**config.mk**
```make
export PLATFORM = asap7
export DESIGN_NAME = key_action_ctrl
export DESIGN_NICKNAME = d
export VERILOG_FILES = /design/src/rtl/key_action_pkg.sv /design/src/rtl/key_action_ctrl_fsm.sv /design/src/rtl/key_action_ctrl.sv
export SDC_FILE = /design/constraint.sdc
export NUM_CORES = 1
export LEC_CHECK = 0
export BUFFER_PORTS_ARGS = -buffer_cell BUFx2_ASAP7_75t_R
export CORE_ASPECT_RATIO = 0.5
export CORE_MARGIN = 1.5
export CORE_UTILIZATION = 60
export CORNER = TC
export CTS_CLUSTER_DIAMETER = 50
export DETAILED_ROUTE_END_ITERATION = 10
export PLACE_DENSITY = 0.95
export SLEW_MARGIN = 20
export SYNTH_ARGS = -nofsm -noshare
export SYNTH_HDL_FRONTEND = slang
export SYNTH_SLANG_ARGS = --single-unit
```
**constraint.sdc**
```tcl
# times in ps, capacitances in fF
create_clock -name clk -period 862 [get_ports clk]
set_clock_uncertainty 20 [all_clocks]
set_input_delay 172.4 -clock clk [delete_from_list [all_inputs] [get_ports clk]]
set_output_delay 172.4 -clock clk [all_outputs]
set_load 5 [all_outputs]
```
**src/rtl/key_action_pkg.sv**
```systemverilog
// Shared action indices, HID key codes and repeat-FSM states
// for the keyboard action controller.
package key_action_pkg;

  localparam int ACT_LEFT    = 0;
  localparam int ACT_RIGHT   = 1;
  localparam int ACT_DOWN    = 2;
  localparam int ACT_ROT_CW  = 3;
  localparam int ACT_ROT_CCW = 4;
  localparam int ACT_PAUSE   = 5;

  localparam logic [7:0] KEY_A        = 8'h04;
  localparam logic [7:0] KEY_D        = 8'h07;
  localparam logic [7:0] KEY_S        = 8'h16;
  localparam logic [7:0] KEY_W        = 8'h1A;
  localparam logic [7:0] KEY_Q        = 8'h14;
  localparam logic [7:0] KEY_P        = 8'h13;
  localparam logic [7:0] KEY_ROLLOVER = 8'h01;

  typedef enum logic [1:0] {
    IDLE,
    DELAY,
    REPEAT,
    HELD
  } rpt_state_e;

endpackage

```
**src/rtl/key_action_ctrl_fsm.sv**
```systemverilog
// Per-action repeat FSM: press, release and DAS/ARR auto-repeat
// pulses, advanced only on qualified frame ticks.
module key_repeat_fsm #(
  parameter bit REPEAT     = 1'b1,
  parameter int DAS_FRAMES = 10,
  parameter int ARR_FRAMES = 2,
  parameter int CNT_W      = 5
) (
  input  logic clk,
  input  logic reset,
  input  logic tick,
  input  logic pressed,
  output logic fire,
  output logic press,
  output logic rel,
  output logic held
);
  import key_action_pkg::*;

  localparam logic [CNT_W-1:0] DAS_LD = CNT_W'(DAS_FRAMES - 1);
  localparam logic [CNT_W-1:0] ARR_LD = CNT_W'(ARR_FRAMES - 1);

  rpt_state_e       state_q, state_d;
  logic [CNT_W-1:0] cnt_q, cnt_d;
  logic             fire_q, fire_d;
  logic             press_q, press_d;
  logic             rel_q, rel_d;

  always_ff @(posedge clk or posedge reset) begin
    if (reset) begin
      state_q <= IDLE;
      cnt_q   <= '0;
      fire_q  <= 1'b0;
      press_q <= 1'b0;
      rel_q   <= 1'b0;
    end else begin
      state_q <= state_d;
      cnt_q   <= cnt_d;
      fire_q  <= fire_d;
      press_q <= press_d;
      rel_q   <= rel_d;
    end
  end

  always_comb begin
    state_d = state_q;
    cnt_d   = cnt_q;
    fire_d  = 1'b0;
    press_d = 1'b0;
    rel_d   = 1'b0;
    if (tick) begin
      unique case (state_q)
        IDLE: begin
          if (pressed) begin
            fire_d  = 1'b1;
            press_d = 1'b1;
            if (REPEAT) begin
              state_d = DELAY;
              cnt_d   = DAS_LD;
            end else begin
              state_d = HELD;
            end
          end
        end
        DELAY, key_action_pkg::REPEAT: begin
          if (!pressed) begin
            rel_d   = 1'b1;
            state_d = IDLE;
          end else if (cnt_q == '0) begin
            fire_d  = 1'b1;
            state_d = key_action_pkg::REPEAT;
            cnt_d   = ARR_LD;
          end else begin
            cnt_d = cnt_q - 1'b1;
          end
        end
        HELD: begin
          if (!pressed) begin
            rel_d   = 1'b1;
            state_d = IDLE;
          end
        end
        default: state_d = IDLE;
      endcase
    end
  end

  assign fire  = fire_q;
  assign press = press_q;
  assign rel   = rel_q;
  assign held  = (state_q != IDLE);

endmodule

```
**src/rtl/key_action_ctrl.sv**
```systemverilog
// Maps packed HID keycode slots to per-action press/release/repeat
// pulses, advanced once per frame tick.
module key_action_ctrl
  import key_action_pkg::*;
#(
  parameter int                    NUM_SLOTS    = 8,
  parameter int                    NUM_ACTIONS  = 6,
  parameter logic [NUM_ACTIONS*8-1:0] ACTION_CODES =
    {KEY_P, KEY_Q, KEY_W, KEY_S, KEY_D, KEY_A},
  parameter logic [NUM_ACTIONS-1:0] REPEAT_MASK  = 6'b000111,
  parameter int                    DAS_FRAMES   = 10,
  parameter int                    ARR_FRAMES   = 2,
  parameter int                    CNT_W        = 5
) (
  input  logic                   clk,
  input  logic                   reset,
  input  logic                   frame_tick,
  input  logic [NUM_SLOTS*8-1:0] keycodes,
  output logic [NUM_ACTIONS-1:0] action_fire,
  output logic [NUM_ACTIONS-1:0] action_press,
  output logic [NUM_ACTIONS-1:0] action_release,
  output logic [NUM_ACTIONS-1:0] action_held,
  output logic                   rollover_err
);

  logic [NUM_ACTIONS-1:0] pressed;
  logic                   roll;
  logic                   tick_ok;
  logic                   roll_q, roll_d;

  always_comb begin
    pressed = '0;
    roll    = 1'b0;
    for (int s = 0; s < NUM_SLOTS; s++) begin
      if (keycodes[8*s +: 8] == KEY_ROLLOVER) roll = 1'b1;
    end
    for (int a = 0; a < NUM_ACTIONS; a++) begin
      for (int s = 0; s < NUM_SLOTS; s++) begin
        if (ACTION_CODES[8*a +: 8] != 8'h00 &&
            keycodes[8*s +: 8] == ACTION_CODES[8*a +: 8])
          pressed[a] = 1'b1;
      end
    end
  end

  // A rollover frame freezes every FSM as if no tick arrived
  assign tick_ok = frame_tick & ~roll;
  assign roll_d  = frame_tick ? roll : roll_q;

  always_ff @(posedge clk or posedge reset) begin
    if (reset) roll_q <= 1'b0;
    else       roll_q <= roll_d;
  end

  assign rollover_err = roll_q;

  for (genvar a = 0; a < NUM_ACTIONS; a++) begin : g_act
    key_repeat_fsm #(
      .REPEAT     (REPEAT_MASK[a]),
      .DAS_FRAMES (DAS_FRAMES),
      .ARR_FRAMES (ARR_FRAMES),
      .CNT_W      (CNT_W)
    ) u_fsm (
      .clk     (clk),
      .reset   (reset),
      .tick    (tick_ok),
      .pressed (pressed[a]),
      .fire    (action_fire[a]),
      .press   (action_press[a]),
      .rel     (action_release[a]),
      .held    (action_held[a])
    );
  end

endmodule

```
==> results of run 1 <==
## power by group through the flow
stage	clock network, mW	registers (mW)	logic (mW)
finish	0.0663	0.0837	0.0512
global route	0.0691	0.0843	0.0535
CTS	0.0665	0.0836	0.0508
detailed placement	0	0.0852	0.0505
global placement	0	0.0849	0.0496
floorplan	0	0.0826	0.0413
## through the flow
| step | cells | util |
|---|---|---|
| 6_report | 655 | 0.7372 |
| 5_1_grt | 655 | 0.7372 |
| 4_1_cts | 655 | 0.7370 |
| 3_5_place_dp | 641 | 0.7180 |
| 3_3_place_gp | 641 | 0.7180 |
| 2_1_floorplan | 537 | - |
## kinds of logic (layout without fill, tap and decap cells)
logic type / Yosys count / after routing / synth area share
other: 1 / 61 / 0.0007182
XOR/XNOR: 6 / 6 / 0.01580
AND/OR/NAND/NOR: 193 / 193 / 0.3155
flip-flops: 61 / 61 / 0.3797
AO/OA/AOI/OAI: 91 / 91 / 0.1748
adder cells (fa/ha/maj): 3 / 3 / 0.006464
buffers and inverters: 122 / 190 / 0.1070
## worst max-delay path, stage by stage
cell and delay, ps:
BUFx2_ASAP7_75t_R 19, OR4x1_ASAP7_75t_R 28, OR5x1_ASAP7_75t_R 27, AND5x1_ASAP7_75t_R 44, AND3x2_ASAP7_75t_R 84, AND4x1_ASAP7_75t_R 80
AND4x1_ASAP7_75t_R 37, OR2x2_ASAP7_75t_R 19
## routing by layer
metal  global-route usage  vias to the layer above  share of wire
M6                      0                        0         0.0023
M4                0.05146                       58           0.15
M1                      -                     1859              -
M7                      0                        -              0
M3                 0.1799                      357           0.47
M2                 0.1772                     2554           0.34
M5                0.02256                        2          0.041
## worst max-delay path by stage
stage | startpoint | endpoint | slack, ps | cells after the start
after detailed placement | keycodes[12] | g_act[4].u_fsm.cnt_q[3]$_DFFE_PP0P_ | 307 | 8
after global placement | keycodes[47] | g_act[3].u_fsm.cnt_q[3]$_DFFE_PP0P_ | 314 | 8
after floorplan | keycodes[5] | g_act[1].u_fsm.cnt_q[1]$_DFFE_PP0P_ | 393 | 7
final | keycodes[12] | g_act[3].u_fsm.cnt_q[3]$_DFFE_PP0P_ | 359 | 8
after CTS | keycodes[12] | g_act[4].u_fsm.cnt_q[3]$_DFFE_PP0P_ | 367 | 8
after global routing | keycodes[12] | g_act[3].u_fsm.cnt_q[3]$_DFFE_PP0P_ | 356 | 8
## flip-flops by register name (all words and copies together), names as in the netlist
register and cells:
g_act.u_fsm.rel 6, g_act.u_fsm.press 6, g_act.u_fsm.fire 6, g_act.u_fsm.cnt_q 30, g_act.u_fsm.state_q 12, rollover_err 1
## cell usage in the layout, fill, tap and decap left out, types with 2 or more instances in the layout
cell type | synthesis | final
AND2x2_ASAP7_75t_R | 17 | 17
AND3x1_ASAP7_75t_R | 40 | 40
AND3x2_ASAP7_75t_R | 2 | 2
AND4x1_ASAP7_75t_R | 18 | 18
AND5x1_ASAP7_75t_R | 10 | 10
AO21x1_ASAP7_75t_R | 25 | 25
AO32x1_ASAP7_75t_R | 5 | 5
AOI211x1_ASAP7_75t_R | 2 | 2
AOI21x1_ASAP7_75t_R | 17 | 17
AOI22x1_ASAP7_75t_R | 7 | 7
BUFx2_ASAP7_75t_R | 34 | 91
BUFx4_ASAP7_75t_R | 0 | 9
BUFx8_ASAP7_75t_R | 0 | 4
DFFASRHQNx1_ASAP7_75t_R | 61 | 61
INVx1_ASAP7_75t_R | 85 | 84
MAJx2_ASAP7_75t_R | 3 | 3
NAND2x1_ASAP7_75t_R | 16 | 16
NAND3x1_ASAP7_75t_R | 3 | 3
NOR2x1_ASAP7_75t_R | 22 | 22
NOR3x1_ASAP7_75t_R | 7 | 7
OA211x2_ASAP7_75t_R | 2 | 2
OA21x2_ASAP7_75t_R | 12 | 12
OA22x2_ASAP7_75t_R | 2 | 2
OAI21x1_ASAP7_75t_R | 5 | 5
OAI22x1_ASAP7_75t_R | 10 | 10
OR2x2_ASAP7_75t_R | 6 | 6
OR3x1_ASAP7_75t_R | 4 | 4
OR4x1_ASAP7_75t_R | 32 | 32
OR5x1_ASAP7_75t_R | 13 | 13
TIEHIx1_ASAP7_75t_R | 1 | 61
XNOR2x2_ASAP7_75t_R | 4 | 4
XOR2x2_ASAP7_75t_R | 2 | 2
## cell type report
cell class / instances / area share
inverter: 85 / 0.05302
timing repair buffer: 91 / 0.09387
sequential: 61 / 0.3272
clock buffer: 14 / 0.02579
tie: 61 / 0.03776
multi-input combinational: 293 / 0.4417
tap: 50 / 0.02063
==> impl_results.md, run 1 <==
* Total setup buffers inserted after CTS at 0
* Endpoints failing setup at 0
* RSZ-0062 raised after global routing: false
* Number of warnings issued by yosys at 1
* Kind of start point of the critical path: primary input
* Drt drc at 0
* R2r setup slk at 573 ps
* CTS Sinks at 61
* Result of the run: finished, final reports clean
* Drt initial violations at 112
* GRT overflow at 0
* Fraction of final layout cells with drive strength greater than 1 at 0.2678
* Sw Ratio at 0.3329
* Source of the worst hold timing path: g_act[5].u_fsm.cnt_q[2]$_DFFE_PP0P_
* Count of H-tree levels built during CTS at 3
* Final WL at around 1.3 mm
* Worst VDD drop at 0.001163 V
* Clock root buffer: BUFx4_ASAP7_75t_R
* Critical path peak fanout at 31
* Aggregate negative setup slack at 0 ps
* Hold EP: g_act[5].u_fsm.cnt_q[2]$_DFFE_PP0P_
* Seq cells post-synth at 61
* Storage cell area at between 20 and 25 sq um
* Most numerous cell in the Yosys netlist: INVx1_ASAP7_75t_R
* M4 Routed Length at 191 microns
* Total Power Consumption at between 0.2 and 0.25 mW
* Number of instances on the worst hold path at 1
* Commonest cells in the netlist: 85 x INVx1_ASAP7_75t_R, 61 x DFFASRHQNx1_ASAP7_75t_R, 40 x AND3x1_ASAP7_75t_R
* Slew Viols, Final at 0
* Minimum clock period at 503.4 ps
* Area delta synth->final at 16.04%
* CTS Buf Count at 9
* X dimension of the die at 17.25 microns
* Cell types with the largest area share after synthesis: DFFASRHQNx1_ASAP7_75t_R 38%, INVx1_ASAP7_75t_R 6.1%, AND3x1_ASAP7_75t_R 5.7%, OR4x1_ASAP7_75t_R 5.4%, BUFx2_ASAP7_75t_R 4.1%
* Sw Pwr at 0.06696 mW
* Area of all placed cells without fillers at 70.67 sq um
* Vias in the first global route at 4430
* Headroom to the max-slew limit at 0.4037
* Count of endpoints failing hold in the final timing report at 0
* CTS tree: built
* TritonRoute pass-1 iters at 6
* Die outline height at 10.12 microns
* Wl on M2 at ~430 microns
* Global router's overall resource usage at 0.08859
* Average vias per placed instance at around 7.4
* Internal power of the cells at 0.1341 mW
* Power per Cell Area at 2846 nW/um^2
* Sequential share of power at 0.416
* Clock Tree Buf Depth at 2
* Ports placed on the boundary at 92
* Highest Clock Rate at roughly 2 GHz
* R2r startpoint: g_act[4].u_fsm.state_q[1]$_DFFE_PP0P_
* Total of fill cells in the finished design at about 460
* Number of distinct library cells after synthesis at 39
* Standard-cell row count at 25
* Average routed wire per standard cell at 1.954 microns
* Netlist area before placement at 60.90 sq um
* Fraction of post-synthesis cell area in the top cell type by area at 0.3797
* Clock transition time at the flip-flop clock pins of the worst setup and hold paths at 19 ps
* Residual antenna-violating net count after detailed routing at 0
* Critical Path Sink Type: register
* Final estimated routing congestion in global placement at 0.5632
* Clock power share at 0.330
* Comb power frac at 0.254
* Final HPWL DP at 1.002 mm
* Transition time at the pin with the least slew margin at 190.8 ps
* # Max-Cap Violations at 0
* Gates resized, CTS repair at 0
* Worst reg2reg endpoint: g_act[4].u_fsm.cnt_q[3]$_DFFE_PP0P_
* Largest net degree at the start of global routing at between 60 and 70
* Tightest hold margin at 37.25 ps
* First-pass GRT wire length at 2.042 mm
* Placed standard-cell area at between 60 and 70 sq um
* Worst Reg2Reg Path Length in Cells at 4
* Clock latency on the worst-skew pair at 60 ps
* Total via count after detailed routing at 4830
* Detail Route M3 WL at ~600 microns
* Slack of the critical path at 358.6 ps
* Worst Hold Class: reg2reg
* Cells after synthesis at 477
* Synthesized area per cell at 0.1277 sq um
* CTS Hold Buffers Added at 0
* Static power due to leakage at 51.25 nW
* Crit Path Class: in2reg
* Most used flip-flop cell after synthesis: DFFASRHQNx1_ASAP7_75t_R
* Cell accounting for the most synthesized area: DFFASRHQNx1_ASAP7_75t_R
* Core Box Area at 95.86 sq um
* Final antenna diode count at 0
* Die Footprint at 174.6 sq um
* Multi-input gate area in the final layout at 31.22 sq um
* Ratio of final minimum period to clock period at 0.5840
* Quantity of I/O buffers inserted on ports at 91
* Initial Utilization at 0.6353
* Arrival @ worst endpoint at about 520 ps
* Share of the yosys chip area belonging to registers at 0.3797
* Worst endpoint required time at just under 900 ps
* Worst-case setup slack after placement at slightly above 300 ps
* Fraction of registers with async set/reset at 1.000
* Count of nets after finishing at 669
Power figures use the tool's default switching activity.
==> inputs of run 2 (changes only) <==
--- a/config.mk
+++ b/config.mk
@@ -5,14 +5,15 @@
 export SDC_FILE = /design/constraint.sdc
 export NUM_CORES = 1
 export LEC_CHECK = 0
+export ABC_AREA = 1
 export BUFFER_PORTS_ARGS = -buffer_cell BUFx2_ASAP7_75t_R
 export CORE_ASPECT_RATIO = 0.5
 export CORE_MARGIN = 1.5
-export CORE_UTILIZATION = 60
+export CORE_UTILIZATION = 59
 export CORNER = TC
 export CTS_CLUSTER_DIAMETER = 50
 export DETAILED_ROUTE_END_ITERATION = 10
-export PLACE_DENSITY = 0.95
+export PLACE_DENSITY = 0.93
 export SLEW_MARGIN = 20
 export SYNTH_ARGS = -nofsm -noshare
 export SYNTH_HDL_FRONTEND = slang
==> constraint.sdc (replaced) <==
# times in ps, capacitances in fF
create_clock -name clk -period 490 [get_ports clk]
set_clock_uncertainty 20 [all_clocks]
set_input_delay 98 -clock clk [delete_from_list [all_inputs] [get_ports clk]]
set_output_delay 98 -clock clk [all_outputs]
set_load 5 [all_outputs]
==> impl_results.md, run 2 <==
* Result of the run: finished, final reports clean
* CTS Hold Buffers Added at 0
* Core Box Area at roughly 140 sq um
* Headroom to the max-slew limit at 0.3771
* Count of endpoints failing hold in the final timing report at 0
* Total Power Consumption at approximately 0.67 mW
* Arrival @ worst endpoint at around 240 ps
* Commonest non-fill, non-tap cells in the layout: 147 x NOR2x1_ASAP7_75t_R, 131 x NAND2x1_ASAP7_75t_R, 101 x INVx1_ASAP7_75t_R
* RSZ-0062 raised after global routing: false
* Global router's overall resource usage at 0.08349
* Worst-case setup slack after placement at 73.01 ps
* Most used flip-flop cell after synthesis: DFFASRHQNx1_ASAP7_75t_R
* Clock root buffer: BUFx4_ASAP7_75t_R
* Number of distinct library cells after synthesis at 31
* Ratio of final minimum period to clock period at 0.7239
* Clock transition time at the flip-flop clock pins of the worst setup and hold paths at between 20 and 25 ps
* Synthesized area per cell at 0.1167 sq um
* Fraction of registers with async set/reset at 1.000
* Seq cells post-synth at 61
* Count of H-tree levels built during CTS at 3
* Most numerous cell in the Yosys netlist: NOR2x1_ASAP7_75t_R
* Standard-cell row count at 30
* Average vias per placed instance at 6.251
* Area delta synth->final at 12.30%
* Drt initial violations at 79
* Quantity of I/O buffers inserted on ports at 91
* # Max-Cap Violations at 0
* Initial Utilization at 0.6174
* Number of flip-flops in the largest register at 30
* Die outline height at 11.46 microns
* Tightest hold margin at approximately 39 ps
* Number of warnings issued by yosys at 1
* Final antenna diode count at 0
* Highest Clock Rate at 2.819 GHz
* Commonest cells in the netlist: 147 x NOR2x1_ASAP7_75t_R, 131 x NAND2x1_ASAP7_75t_R, 102 x INVx1_ASAP7_75t_R
* Drt drc at 0
* X dimension of the die at roughly 20 microns
* Top flop regs: g_act.u_fsm.cnt_q (30), g_act.u_fsm.state_q (12)
* Clock latency on the worst-skew pair at 61 ps
* Clock Tree Buf Depth at 2
* Slew Viols, Final at 0
* TritonRoute pass-1 iters at 3
* Placed standard-cell area at just over 90 sq um
* Kind of start point of the critical path: register
* Endpoints failing setup at 0
* Final HPWL DP at 1.301 mm
* CTS Buf Count at 9
* Static power due to leakage at 68.57 nW
* Cells after synthesis at 724
* First-pass GRT wire length at 2.546 mm
* Gates resized, CTS repair at 0
* Share of the yosys chip area belonging to registers at 0.2736
* Ports placed on the boundary at between 90 and 100
* Cell total after placement at slightly above 900
* Top register by number of flip-flops: g_act.u_fsm.cnt_q
* Minimum clock period at 354.7 ps
* Number of non-filler instances in the completed layout at 926
* Residual antenna-violating net count after detailed routing at 0
* CTS tree: built
* Transition time at the pin with the least slew margin at 199.3 ps
* Average routed wire per standard cell at 1.604 microns
* Final WL at 1.485 mm
* Netlist area before placement at 84.52 sq um
* Worst endpoint required time at 372 ps
* Die Footprint at approximately 230 sq um
* Fin util at 0.6933
* Area of all placed cells without fillers at 94.92 sq um
* Critical path peak fanout at 7
* Total via count after detailed routing at 5788
* Fraction of post-synthesis cell area in the top cell type by area at 0.2736
* GRT overflow at 0
* CTS Sinks at around 60
* Power per Cell Area at 7077 nW/um^2
* Worst Hold Class: reg2reg
* Worst VDD drop at 0.002214 V
* Count of nets after finishing at 928
* Cell types with the largest area share after synthesis: DFFASRHQNx1_ASAP7_75t_R 27%, NOR2x1_ASAP7_75t_R 15%, NAND2x1_ASAP7_75t_R 14%, OAI21x1_ASAP7_75t_R 5.5%, INVx1_ASAP7_75t_R 5.3%
* Largest net degree at the start of global routing at 46
* Cell accounting for the most synthesized area: DFFASRHQNx1_ASAP7_75t_R
* Aggregate negative setup slack at 0 ps
* Total setup buffers inserted after CTS at 0
* Final estimated routing congestion in global placement at between 0.5 and 0.6
* Most frequent standard cell in the layout excluding fill and tap cells: NOR2x1_ASAP7_75t_R
* Slack of the critical path at 135.3 ps
* Critical Path Sink Type: output pin
* Vias in the first global route at roughly 5700
* Crit Path Class: reg2out
* Fraction of final layout cells with drive strength greater than 1 at 0.2702
==> run 2: worst max-delay path: stages (launching register included) <==
cell                     delay [ps]
DFFASRHQNx1_ASAP7_75t_R          74
AND2x2_ASAP7_75t_R               45
INVx1_ASAP7_75t_R                23
BUFx2_ASAP7_75t_R                32
==> run 2: logic make-up after synthesis <==
logic type,synth area share
other cells,0.0005175
xor+xnor,0.01380
simple gates,0.4737
buf+inv,0.1004
compound gates,0.1380
flops,0.2736
==> run 2: area by class of cell <==
cell class                      count  area, sq um
Clock buffer                       13        1.516
Clock inverter                      3       0.2187
Fill cell                         680        41.99
Inverter                          127        5.963
Multi-Input combinational cell    508        52.87
Sequential cell                    61        23.12
Tap cell                           60        1.750
Tie cell                           61        2.668
Timing Repair Buffer               93        6.809
==> run 2: final timing paths <==
kind / cells past startpoint / slack (ps) / to / startpoint
min in group asynchronous: 2 / 59 / g_act[2].u_fsm.state_q[1]$_DFFE_PP0P_ / reset
min: 1 / 39 / g_act[2].u_fsm.cnt_q[4]$_DFFE_PP0P_ / g_act[2].u_fsm.cnt_q[4]$_DFFE_PP0P_
max reg2reg: 9 / 157 / g_act[1].u_fsm.state_q[0]$_DFFE_PP0P_ / g_act[1].u_fsm.state_q[0]$_DFFE_PP0P_
max: 3 / 135 / action_held[3] / g_act[3].u_fsm.state_q[1]$_DFFE_PP0P_
min reg2reg: 1 / 39 / g_act[2].u_fsm.cnt_q[4]$_DFFE_PP0P_ / g_act[2].u_fsm.cnt_q[4]$_DFFE_PP0P_
max in group asynchronous: 3 / 284 / g_act[0].u_fsm.cnt_q[0]$_DFFE_PP0P_ / reset
==> run 2: power breakdown <==
group          internal (mW)  switching, mW  total (mW)
clock network         0.0576         0.0536       0.111
logic                  0.129          0.197       0.326
registers              0.186         0.0484       0.234
total                  0.373          0.299       0.672
==> run 2: metal layers <==
layer,global-route usage,vias to the layer above,wire (microns)
M7,0,-,0
M3,0.1670,295,721
M1,-,2380,-
M2,0.1848,3050,517
M5,0.02761,0,67
M4,0.02740,63,178
M6,0,0,0
==> inputs of run 3 (changes only) <==
--- a/config.mk
+++ b/config.mk
@@ -5,15 +5,15 @@
 export SDC_FILE = /design/constraint.sdc
 export NUM_CORES = 1
 export LEC_CHECK = 0
-export ABC_AREA = 1
+export ABC_AREA = 0
 export BUFFER_PORTS_ARGS = -buffer_cell BUFx2_ASAP7_75t_R
 export CORE_ASPECT_RATIO = 0.5
 export CORE_MARGIN = 1.5
-export CORE_UTILIZATION = 59
+export CORE_UTILIZATION = 51
 export CORNER = TC
 export CTS_CLUSTER_DIAMETER = 50
 export DETAILED_ROUTE_END_ITERATION = 10
-export PLACE_DENSITY = 0.93
+export PLACE_DENSITY = 0.88
 export SLEW_MARGIN = 20
 export SYNTH_ARGS = -nofsm -noshare
 export SYNTH_HDL_FRONTEND = slang
==> constraint.sdc (replaced) <==
# times in ps, capacitances in fF
create_clock -name clk -period 300 [get_ports clk]
set_clock_uncertainty 20 [all_clocks]
set_input_delay 60 -clock clk [delete_from_list [all_inputs] [get_ports clk]]
set_output_delay 60 -clock clk [all_outputs]
set_load 5 [all_outputs]
==> impl_results.md, run 3 (synthesized netlist as in run 1, its figures left out) <==
* CTS tree: built
* Worst endpoint required time at 324 ps
* Minimum clock period at a little over 300 ps
* Quantity of I/O buffers inserted on ports at approximately 90
* CTS Sinks at 61
* Ports placed on the boundary at 92
* Total Power Consumption at 0.6138 mW
* Placed standard-cell area at 77.97 sq um
* Standard-cell row count at 28
* Clock Tree Buf Depth at 2
* Vias in the first global route at around 4900
* Worst-case setup slack after placement at -78.19 ps
* Fin util at 0.6915
* Final WL at 1.382 mm
* Area delta synth->final at 32.10%
* GRT overflow at 0
* Transition time at the pin with the least slew margin at 111.7 ps
* Clock transition time at the flip-flop clock pins of the worst setup and hold paths at ~19 ps
* Area of all placed cells without fillers at between 80 and 90 sq um
* Number of non-filler instances in the completed layout at 759
* Clock root buffer: BUFx4_ASAP7_75t_R
* R2r setup slk at 25 ps
* Slowest-stage cell, CP: OR5x1_ASAP7_75t_R
* Endpoints failing setup at 4
* Total via count after detailed routing at 5278
* Commonest non-fill, non-tap cells in the layout: 91 x BUFx2_ASAP7_75t_R, 91 x BUFx3_ASAP7_75t_R, 84 x INVx1_ASAP7_75t_R
* Global router's overall resource usage at 0.08393
* Die outline height at between 10 and 15 microns
* RSZ-0062 raised after global routing: true
* Tightest hold margin at -1.520 ps
* Arrival @ worst endpoint at ~330 ps
* Wl on M2 at 478 microns
* CTS Buf Count at 9
* Average vias per placed instance at 6.954
* # Max-Cap Violations at 0
* Final estimated routing congestion in global placement at 0.5742
* Count of endpoints failing hold in the final timing report at 3
* Top register by number of flip-flops: g_act.u_fsm.cnt_q
* Final HPWL DP at 1.152 mm
* Drt initial violations at approximately 130
* Fraction of final layout cells with drive strength greater than 1 at 0.3784
* Top flop regs: g_act.u_fsm.cnt_q (30), g_act.u_fsm.state_q (12)
* Kind of start point of the critical path: primary input
* Number of flip-flops in the largest register at 30
* Largest net degree at the start of global routing at 27
* Slack of the critical path at -2.544 ps
* Final antenna diode count at 0
* Largest stage delay, worst path at ~50 ps
* Residual antenna-violating net count after detailed routing at 0
* Core Box Area at 116.3 sq um
* Headroom to the max-slew limit at 0.6509
* Detail Route M3 WL at 686 microns
* X dimension of the die at 18.45 microns
* Worst path top cell family by delay: simple AND/OR/NAND/NOR gates
* Power per Cell Area at 7629 nW/um^2
* Total of fill cells in the finished design at 604
* Count of nets after finishing at 765
* CP Buf/Inv Count at 2
* Aggregate negative setup slack at -5.603 ps
* Die Footprint at 198.0 sq um
* TritonRoute pass-1 iters at 3
* Highest Clock Rate at 3.305 GHz
* Clock latency on the worst-skew pair at 62 ps
* Violations in the final reports: hold timing, setup timing
* Critical Path, Cell by Cell: BUFx2, OR4x1, OR5x1, AND5x2, NAND3x2, BUFx6f, AOI211x1, AOI21x1, AO21x1
* Critical Path Sink Type: register
* Drt drc at 0
* Worst Hold Class: in2async
* Ratio of final minimum period to clock period at 1.008
* Critical path peak fanout at 9
* M4 Routed Length at 171 microns
* Initial Utilization at 0.5234
* Slew Viols, Final at 0
* Crit Path Class: in2reg
* First-pass GRT wire length at 2.194 mm
* Result of the run: complete, but fails checks
* Cell total after placement at 739
* Count of H-tree levels built during CTS at 3
* Worst VDD drop at roughly 0.0027 V
* Static power due to leakage at about 66 nW
* Average routed wire per standard cell at 1.821 microns
-- run 3: report_power, final --
group	switching [mW]	internal [mW]
sequential	0.0246	0.209
combinational	0.0963	0.0880
clock	0.0865	0.109
-- run 3: repair_timing --
item | in CTS | in global routing
cloned | 0 | 0
resized for setup | 4 | 1
hold buffers | 0 | 0
setup buffers | 0 | 4
pin swaps | 0 | 2
hold endpoints to repair | 0 | 0
setup endpoints to repair | 5 | 9
-- run 3: final timing paths --
path / from / to / depth (start not counted)
worst max-delay path: keycodes[30] / g_act[2].u_fsm.cnt_q[3]$_DFFE_PP0P_ / 9
worst min-delay path: reset / g_act[5].u_fsm.state_q[1]$_DFFE_PP0P_ / 2
worst max register to register: g_act[2].u_fsm.cnt_q[2]$_DFFE_PP0P_ / g_act[2].u_fsm.cnt_q[2]$_DFFE_PP0P_ / 6
worst min register to register: g_act[5].u_fsm.cnt_q[2]$_DFFE_PP0P_ / g_act[5].u_fsm.cnt_q[2]$_DFFE_PP0P_ / 1
max in group asynchronous: reset / g_act[2].u_fsm.cnt_q[2]$_DFFE_PP0P_ / 3
min in group clk: frame_tick / rollover_err$_DFFE_PP0P_ / 3
-- run 3: final cells by class --
type                       instances  area (sq um)  share of cell area
tie                               61         2.668             0.03316
multi-input combinational        293         32.00              0.3978
clock inverter                     2        0.1458            0.001812
inverter                          85         3.732             0.04639
clock buffer                      14         1.750             0.02175
timing repair buffer             187         15.40              0.1914
tap                               56         1.633             0.02030
sequential                        61         23.12              0.2874
-- run 3: worst register-to-register path: cells and delay by family, from the launching register on --
family / cells / stage delay, ps
buffers and inverters: 1 / 9
DFF: 1 / 71
AOI/OAI and AO/OA: 1 / 25
and+or+nand+nor: 4 / 135
-- run 3: routing by layer --
layer,global-route usage,part of all wire,vias up
M2,0.1697,0.35,2810
M3,0.1802,0.50,358
M5,0.01897,0.033,0
M1,-,-,2052
M4,0.03808,0.12,58
M7,0,0,-
M6,0,0,0
